--- src/rtl/riscv_hazard_pkg.sv ---
// -----------------------------------------------------------------------------
// riscv_hazard_pkg
// Shared constants and types for the load-use hazard unit.
//   REG_AW_DEF      default register address width
//   LOAD_LAT_MAX    largest supported load latency (scoreboard depth)
//   lsb_slot_t      one scoreboard entry {valid, rd} at the default width
//   stall_threshold number of scoreboard slots a source must be checked against
// -----------------------------------------------------------------------------
package riscv_hazard_pkg;

  localparam int REG_AW_DEF   = 5;
  localparam int LOAD_LAT_MAX = 4;

  typedef struct packed {
    logic                  valid;
    logic [REG_AW_DEF-1:0] rd;
  } lsb_slot_t;

  // ALU operands are needed at the start of EX, so every in-flight load slot
  // counts. Store data is only consumed in MEM, which buys one extra stage.
  function automatic logic [2:0] stall_threshold(input int unsigned load_lat,
                                                 input logic        store_data);
    if (store_data) stall_threshold = 3'(load_lat - 1);
    else            stall_threshold = 3'(load_lat);
  endfunction

endpackage

--- src/rtl/hazard_src_match.sv ---
// -----------------------------------------------------------------------------
// hazard_src_match
// Compares one ID-stage source register against the scoreboard slots younger
// than a threshold and reports a read-after-load match.
// Ports:
//   rs_i          source register address
//   use_i         operand is actually read by the instruction
//   thresh_i      only slots k < thresh_i can cause a match
//   slot_valid_i  per-slot valid bits, slot 0 in bit 0
//   slot_rd_i     per-slot destination, slot k at [k*REG_AW +: REG_AW]
//   match_o       1 when this source must wait
// -----------------------------------------------------------------------------
module hazard_src_match
  import riscv_hazard_pkg::*;
#(
  parameter int LOAD_LAT = 1,
  parameter int REG_AW   = REG_AW_DEF
) (
  input  logic [REG_AW-1:0]          rs_i,
  input  logic                       use_i,
  input  logic [2:0]                 thresh_i,
  input  logic [LOAD_LAT-1:0]        slot_valid_i,
  input  logic [LOAD_LAT*REG_AW-1:0] slot_rd_i,
  output logic                       match_o
);

  always_comb begin
    // NOTE: a default before any conditional assignment keeps always_comb from inferring a latch.
    match_o = 1'b0;
    // x0 is hard-wired to zero, so a read of it never depends on a load.
    if (use_i && (rs_i != '0)) begin
      for (int k = 0; k < LOAD_LAT; k++) begin
        if ((k < int'(thresh_i)) && slot_valid_i[k] &&
            (slot_rd_i[k*REG_AW +: REG_AW] == rs_i)) begin
          match_o = 1'b1;
        end
      end
    end
  end

endmodule

--- src/rtl/load_use_scoreboard.sv ---
// -----------------------------------------------------------------------------
// load_use_scoreboard
// Load-use hazard unit: a LOAD_LAT-deep shift register of in-flight load
// destinations is compared against the ID-stage sources to produce the IF/ID
// write enable and the ID/EX bubble.
// Build option: define HAZARD_PERF_EN to enable the saturating stall counter;
// otherwise stall_cycles is tied to zero.
// Ports:
//   clk, rst_n     clock, synchronous active-low reset
//   id_rs          ID source addresses, src0 in the LSBs
//   id_use         per-source "operand is read" mask
//   id_is_store    ID is a store (src1 is store data)
//   id_is_load     ID is a load
//   id_rd          ID destination register
//   ex_flush       taken branch/jump in EX, kills the ID instruction
//   pipe_hold      global freeze, scoreboard holds
//   if_we          PC / IF/ID write enable
//   id_ex_bubble   zero the ID/EX control fields
//   hazard         raw hazard flag
//   stall_cycles   hazard stall counter
// -----------------------------------------------------------------------------
module load_use_scoreboard
  import riscv_hazard_pkg::*;
#(
  parameter int LOAD_LAT = 1,
  parameter int NUM_SRC  = 2,
  parameter int REG_AW   = REG_AW_DEF
) (
  input  logic                      clk,
  input  logic                      rst_n,
  input  logic [NUM_SRC*REG_AW-1:0] id_rs,
  input  logic [NUM_SRC-1:0]        id_use,
  input  logic                      id_is_store,
  input  logic                      id_is_load,
  input  logic [REG_AW-1:0]         id_rd,
  input  logic                      ex_flush,
  input  logic                      pipe_hold,
  output logic                      if_we,
  output logic                      id_ex_bubble,
  output logic                      hazard,
  output logic [31:0]               stall_cycles
);

  // Slot k sits k stages beyond EX; slot 0 is the instruction now in EX.
  logic [LOAD_LAT-1:0]        slot_valid_q, slot_valid_d;
  logic [LOAD_LAT*REG_AW-1:0] slot_rd_q,    slot_rd_d;

  logic [NUM_SRC-1:0] src_match;
  logic               issue;
  logic               push_valid;
  logic [REG_AW-1:0]  push_rd;

  for (genvar s = 0; s < NUM_SRC; s++) begin : g_src
    logic [2:0] thresh;
    assign thresh = stall_threshold(LOAD_LAT, (s == 1) && id_is_store);

    hazard_src_match #(
      .LOAD_LAT (LOAD_LAT),
      .REG_AW   (REG_AW)
    ) u_match (
      .rs_i         (id_rs[s*REG_AW +: REG_AW]),
      .use_i        (id_use[s]),
      .thresh_i     (thresh),
      .slot_valid_i (slot_valid_q),
      .slot_rd_i    (slot_rd_q),
      .match_o      (src_match[s])
    );
  end

  assign hazard       = |src_match;
  // A flush kills the stalled instruction anyway, so it overrides the stall.
  assign if_we        = ~hazard | ex_flush;
  assign id_ex_bubble =  hazard | ex_flush;

  assign issue      = ~hazard & ~ex_flush;
  assign push_valid = issue & id_is_load & (id_rd != '0);
  assign push_rd    = push_valid ? id_rd : '0;

  if (LOAD_LAT == 1) begin : g_shift1
    assign slot_valid_d = push_valid;
    assign slot_rd_d    = push_rd;
  end else begin : g_shiftn
    assign slot_valid_d = {slot_valid_q[LOAD_LAT-2:0], push_valid};
    assign slot_rd_d    = {slot_rd_q[(LOAD_LAT-1)*REG_AW-1:0], push_rd};
  end

  always_ff @(posedge clk) begin
    // NOTE: sequential state uses non-blocking assignments so every flop samples pre-edge values.
    if (!rst_n) begin
      slot_valid_q <= '0;
      slot_rd_q    <= '0;
    end else if (!pipe_hold) begin
      slot_valid_q <= slot_valid_d;
      slot_rd_q    <= slot_rd_d;
    end
  end

`ifdef HAZARD_PERF_EN
  logic [31:0] stall_cnt_q, stall_cnt_d;

  always_comb begin
    stall_cnt_d = stall_cnt_q;
    if (hazard && !ex_flush && !pipe_hold && (stall_cnt_q != 32'hFFFF_FFFF)) begin
      stall_cnt_d = stall_cnt_q + 32'd1;
    end
  end

  always_ff @(posedge clk) begin
    if (!rst_n) stall_cnt_q <= '0;
    else        stall_cnt_q <= stall_cnt_d;
  end

  assign stall_cycles = stall_cnt_q;
`else
  assign stall_cycles = '0;
`endif

endmodule

--- config.mk ---
export PLATFORM = ihp-sg13g2
export DESIGN_NAME = load_use_scoreboard
export DESIGN_NICKNAME = d
export VERILOG_FILES = /design/src/rtl/riscv_hazard_pkg.sv /design/src/rtl/hazard_src_match.sv /design/src/rtl/load_use_scoreboard.sv
export SDC_FILE = /design/constraint.sdc
export NUM_CORES = 1
export LEC_CHECK = 0
export ABC_AREA = 0
export BUFFER_PORTS_ARGS = -buffer_cell sg13g2_buf_2
export CORE_AREA = 20 20 83 86
export DETAILED_ROUTE_END_ITERATION = 12
export DIE_AREA = 0 0 103 106
export HOLD_SLACK_MARGIN = 0.08
export SLEW_MARGIN = 20
export SYNTH_ARGS = -nofsm -noshare
export SYNTH_HDL_FRONTEND = slang
export SYNTH_HIERARCHICAL = 1
export SYNTH_SLANG_ARGS = --single-unit
--- constraint.sdc ---
create_clock -name clk -period 3 [get_ports clk]
set_clock_uncertainty 0.1 [all_clocks]
set_input_delay 0.6 -clock clk [delete_from_list [all_inputs] [get_ports clk]]
set_output_delay 0.6 -clock clk [all_outputs]
set_load 0.01 [all_outputs]
# Word level (Yosys, flattened, before mapping)
# Index checks and enable logic that the tools add are counted.
[classes]
add_sub_neg = 0
mul = 0
n_div = 0
order_cmp = 1
n_eq_ne = 2
shifts = 0
n_mux = 6
n_bitwise = 7
n_reduce_logical = 9
[ops]
columns = ["cell", "n"]
rows = [
  ["5-bit nonzero test", 3],
  ["5-bit equality test", 2],
  ["1-bit logical AND", 5],
  ["1-bit 2-to-1 mux", 5],
  ["5-bit 2-to-1 mux", 1],
  ["1-bit bitwise AND", 3],
  ["1-bit inverter", 2],
  ["1-bit bitwise OR", 2],
  ["2-bit OR reduction", 1],
  ["1-bit less-than comparator, first input constant", 1],
]
[word_totals]
regBits = 6
latchBits = 0
ram_bits = 0
mem_bits_ro = 0
inputBits = 23
output_inout_bits = 35
wordCells = 27
mem_count = 0

# Depth between registers and ports, before layout
[logic_depth]
ltp_word = 12
mapped_depth = 7
depth_no_buf = 7

# By module
# Netlist, hierarchy kept.
[modules_own_cells]
columns = ["module", "instances", "cells_per_inst", "area_per_inst_um2", "seq_area_each_um2"]
rows = [
  ["load_use_scoreboard", 1, 68, 778.4, 293.9],
  ["hazard_src_match", 2, 12, 139.7, 0.0],
]

# Least setup slack after synthesis
# No wires, ideal clock.
[synth_timing]
kind = "input to output"
start = "in id_rs[1]"
end = "out if_we"
t_arrival_ps = 1179
required_time_ps = 2300
slack_ps = 1121
cell_stages = 5
n_path_buf = 0
cell_sequence = "xnor2_1 > nand4_1 > nor3_1 > or2_1 > nand2b_1"
[synth_via]
elab_chain_len = 7
word_cells_on_any_way = 9
classes_between = "eq/ne (1); mux (2); bitwise (2); reduce/logical (4)"
[synth_lines]
columns = ["element", "line", "text"]
rows = [
  ["from (decl)", "load_use_scoreboard.sv:31", "input logic [NUM_SRC*REG_AW-1:0] id_rs,"],
  ["5-bit equality test", "hazard_src_match.sv:34", "(slot_rd_i[k*REG_AW +: REG_AW] == rs_i)) begin"],
  ["1-bit logical AND", "hazard_src_match.sv:33", "if ((k < int'(thresh_i)) && slot_valid_i[k] &&"],
  ["1-bit 2-to-1 mux", "hazard_src_match.sv:33", ""],
  ["1-bit 2-to-1 mux *", "hazard_src_match.sv:31", "if (use_i && (rs_i != '0)) begin"],
  ["named net src_match[0]", "load_use_scoreboard.sv:48", "logic [NUM_SRC-1:0] src_match;"],
  ["2-bit OR reduction *", "load_use_scoreboard.sv:70", "assign hazard = |src_match;"],
  ["named net hazard", "load_use_scoreboard.sv:40", "output logic hazard,"],
  ["1-bit inverter *", "load_use_scoreboard.sv:72", "assign if_we = ~hazard | ex_flush;"],
  ["1-bit bitwise OR *", "load_use_scoreboard.sv:72", ""],
  ["to (decl)", "load_use_scoreboard.sv:38", "output logic if_we,"],
]
# Mark *: on every way through the listed nets, which the timed path passes. The rest lies on a longest branch.

# Worst setup path after layout
[layout_timing]
start = "in id_rs[6]"
end = "out if_we"
[layout_via]
elab_chain_len = 7
word_cells_on_any_way = 9
classes_between = "eq/ne (1); mux (2); bitwise (2); reduce/logical (4)"
[layout_lines]
columns = ["element", "line"]
rows = [
  ["5-bit equality test", "hazard_src_match.sv:34"],
  ["1-bit logical AND", "hazard_src_match.sv:33"],
  ["1-bit 2-to-1 mux", "hazard_src_match.sv:33"],
  ["1-bit 2-to-1 mux *", "hazard_src_match.sv:31"],
  ["named net src_match[1]", "load_use_scoreboard.sv:48"],
  ["2-bit OR reduction *", "load_use_scoreboard.sv:70"],
  ["1-bit inverter *", "load_use_scoreboard.sv:72"],
  ["1-bit bitwise OR *", "load_use_scoreboard.sv:72"],
]
# Marks and branches as above.

==> impl_metrics.yaml <==
floorplan:
  initial_core_util: 0.280
  die_y_um: 106
  pin_count: 58
  std_cell_rows: 16
  fp.coreArea_um2: 3770
  die_w_um: 103
  tap_cells: 0
  dieArea_um2: 10900
timing:
  drv_slew: 0
  setup_viol: 0
  hold_viol: 0
  fmax_mhz: 489
  relSlewSlack: 0.894
  fin_setup_tns_ps: 0
  grt_setup_unrepaired: "no"
  post-route-min-period_ps: 2050
  fanout_violations: 0
  hold_slack_ps: 229
  fin_crit_sh: 0.682
  worst_pin_slew_ps: 266
clock_tree:
  root_buffer: "buf_2"
  clkSlewWorstSetupHoldPaths_ps: 40
  numCtsBuffers: 3
  ctsResizeCount: 0
  cts_buffer_depth: 2
  clk_latency_ps: 140
  htreeDepth: 1
  cts_tree: "done"
  cts.sinks: 6
  post_cts.repair.setup_buffers: 0
  cts_hold_buf: 0
finish:
  finalNonFillerCells: 129
  fin_util: 0.365
  fill_cells: 257
  num_antenna_cells: 0
  drive_above_1_share: 0.225
  area_delta_synth_final_pct: 30.2
  nNetsFinal: 154
yosys:
  ys.warnings.count: 5
  yosysSeqAreaShare: 0.278
  synth-seq-cells: 6
  synth_cells: 92
  synth_area_um2: 1060
  synth_cell_types: 19
  syn_area_per_cell_um2: 11.5
place:
  portBuffers: 25
  place.gp.congestion: 0.536
  dpl.cell_count: 126
power:
  clkPwrFrac: 0.198
  power_density_nw_per_um2: 133
  power_frac_seq: 0.610
  p_sw_frac: 0.216
  p_sw_mw: 0.0397
  power.leakage_nw: 151
  internal-power_mw: 0.144
  ir_worst_vdd_mv: 1.00
  pwr-share-comb: 0.193
routing:
  vias: 531
  post-route-drc-count: 0
  drtPass1Iterations: 2
  drt-total-wl_mm: 2.79
  wl_per_cell_um: 21.6
  vias_per_cell: 4.12
  drtIter0Drc: 10
  postRouteAntennaNets: 0
worst_setup_path:
  crit_fanout: 2
  cp-end-kind: "output pin"
  cp.required_ps: 2300
  worst_setup_path_start_kind: "input port"
  critical_path_class: "input port to output pin"
  worst_ep_arrival_time_ps: 1350
grt:
  grt-ovfl-total: 0
  antenna_found_initial: 0
  grt_max_degree: 8
  grt_pass1_wl_mm: 4.00
  grt_usage: 0.0353
  first_global_vias: 580
run:
  maxCapViolations: 0
run_status:
  outcome: "finished clean"
worst_hold_path:
  hp-class: "flop to flop"
cell type report:
cell class,count,area [um^2],share of cell area
sequential,6,294,0.213
multi-input combinational,41,457,0.332
tie,43,312,0.227
inverter,11,59.9,0.0435
timing repair buffer,25,227,0.165
clock buffer,3,27.2,0.0198
logic make-up after synthesis:
group / count (synthesis) / synth area share
buffers and inverters: 43 / 0.276
and+or+nand+nor: 25 / 0.249
other: 2 / 0.0137
DFF: 6 / 0.278
AOI/OAI and AO/OA: 8 / 0.0738
xor gates and xnor gates: 8 / 0.110
Yosys cell counts:
library cell | count | area (um^2)
a21oi_1 | 2 | 18.1
a221oi_1 | 1 | 14.5
and3_1 | 1 | 12.7
buf_1 | 32 | 232
dfrbpq_1 | 6 | 294
inv_1 | 11 | 59.9
nand2_1 | 1 | 7.26
nand2b_1 | 3 | 27.2
nand3_1 | 6 | 54.4
nand4_1 | 5 | 54.4
nor3_1 | 3 | 27.2
nor3_2 | 1 | 16.3
o21ai_1 | 5 | 45.4
or2_1 | 1 | 9.07
or3_1 | 2 | 25.4
or4_1 | 2 | 29.0
tiehi | 1 | 7.26
tielo | 1 | 7.26
xnor2_1 | 8 | 116
registers in the layout, summed over array words and instances (netlist names):
signal / flops
slot_rd_q: 5
slot_valid_q: 1
path summary, 6_finish.rpt:
check,startpoint,endpoint,slack [ps],depth (start not counted)
worst max-delay path,id_rs[6],if_we,950,7
worst min-delay path,slot_rd_q[0],slot_rd_q[0],230,2
worst max register to register,slot_rd_q[0],slot_rd_q[1],1750,6
worst min register to register,slot_rd_q[0],slot_rd_q[0],230,2
power by group through the flow:
stage / Combinational (mW) / Clock, mW / Sequential (mW)
global route: 0.0398 / 0.0422 / 0.112
global placement: 0.0321 / 0 / 0.113
detailed placement: 0.0327 / 0 / 0.113
CTS: 0.0329 / 0.0378 / 0.112
finish: 0.0354 / 0.0363 / 0.112
floorplan: 0.0264 / 0 / 0.113
worst max-delay path, stage by stage:
cell and delay (ps):
buf_2 60, xnor2_1 90, nand4_1 140, nor3_1 190, or2_1 130, nand2b_1 60, buf_2 90
cell usage in the layout (no fill, tap or decap), drive strengths merged:
| cell | instances |
|---|---|
| a21oi | 2 |
| a221oi | 1 |
| and3 | 1 |
| buf | 28 |
| dfrbpq | 6 |
| inv | 11 |
| nand2 | 1 |
| nand2b | 3 |
| nand3 | 6 |
| nand4 | 5 |
| nor3 | 4 |
| o21ai | 5 |
| or2 | 1 |
| or3 | 2 |
| or4 | 2 |
| tiehi | 7 |
| tielo | 36 |
| xnor2 | 8 |
per-layer routing:
layer / routed length [um] / global-route usage
Metal2: 1560 / 0.0956
Metal3: 1210 / 0.0520
Metal4: 15 / 0
Metal5: 0 / 0
metrics by stage:
step	total power, mW	setup WS (ps)	area, um^2
global placement	0.145	979	1350
floorplan	0.139	1120	1360
CTS	0.183	963	1380
finish	0.184	953	1380
detailed placement	0.146	964	1350
global route	0.194	883	1380
Power figures use the tool's default switching activity.
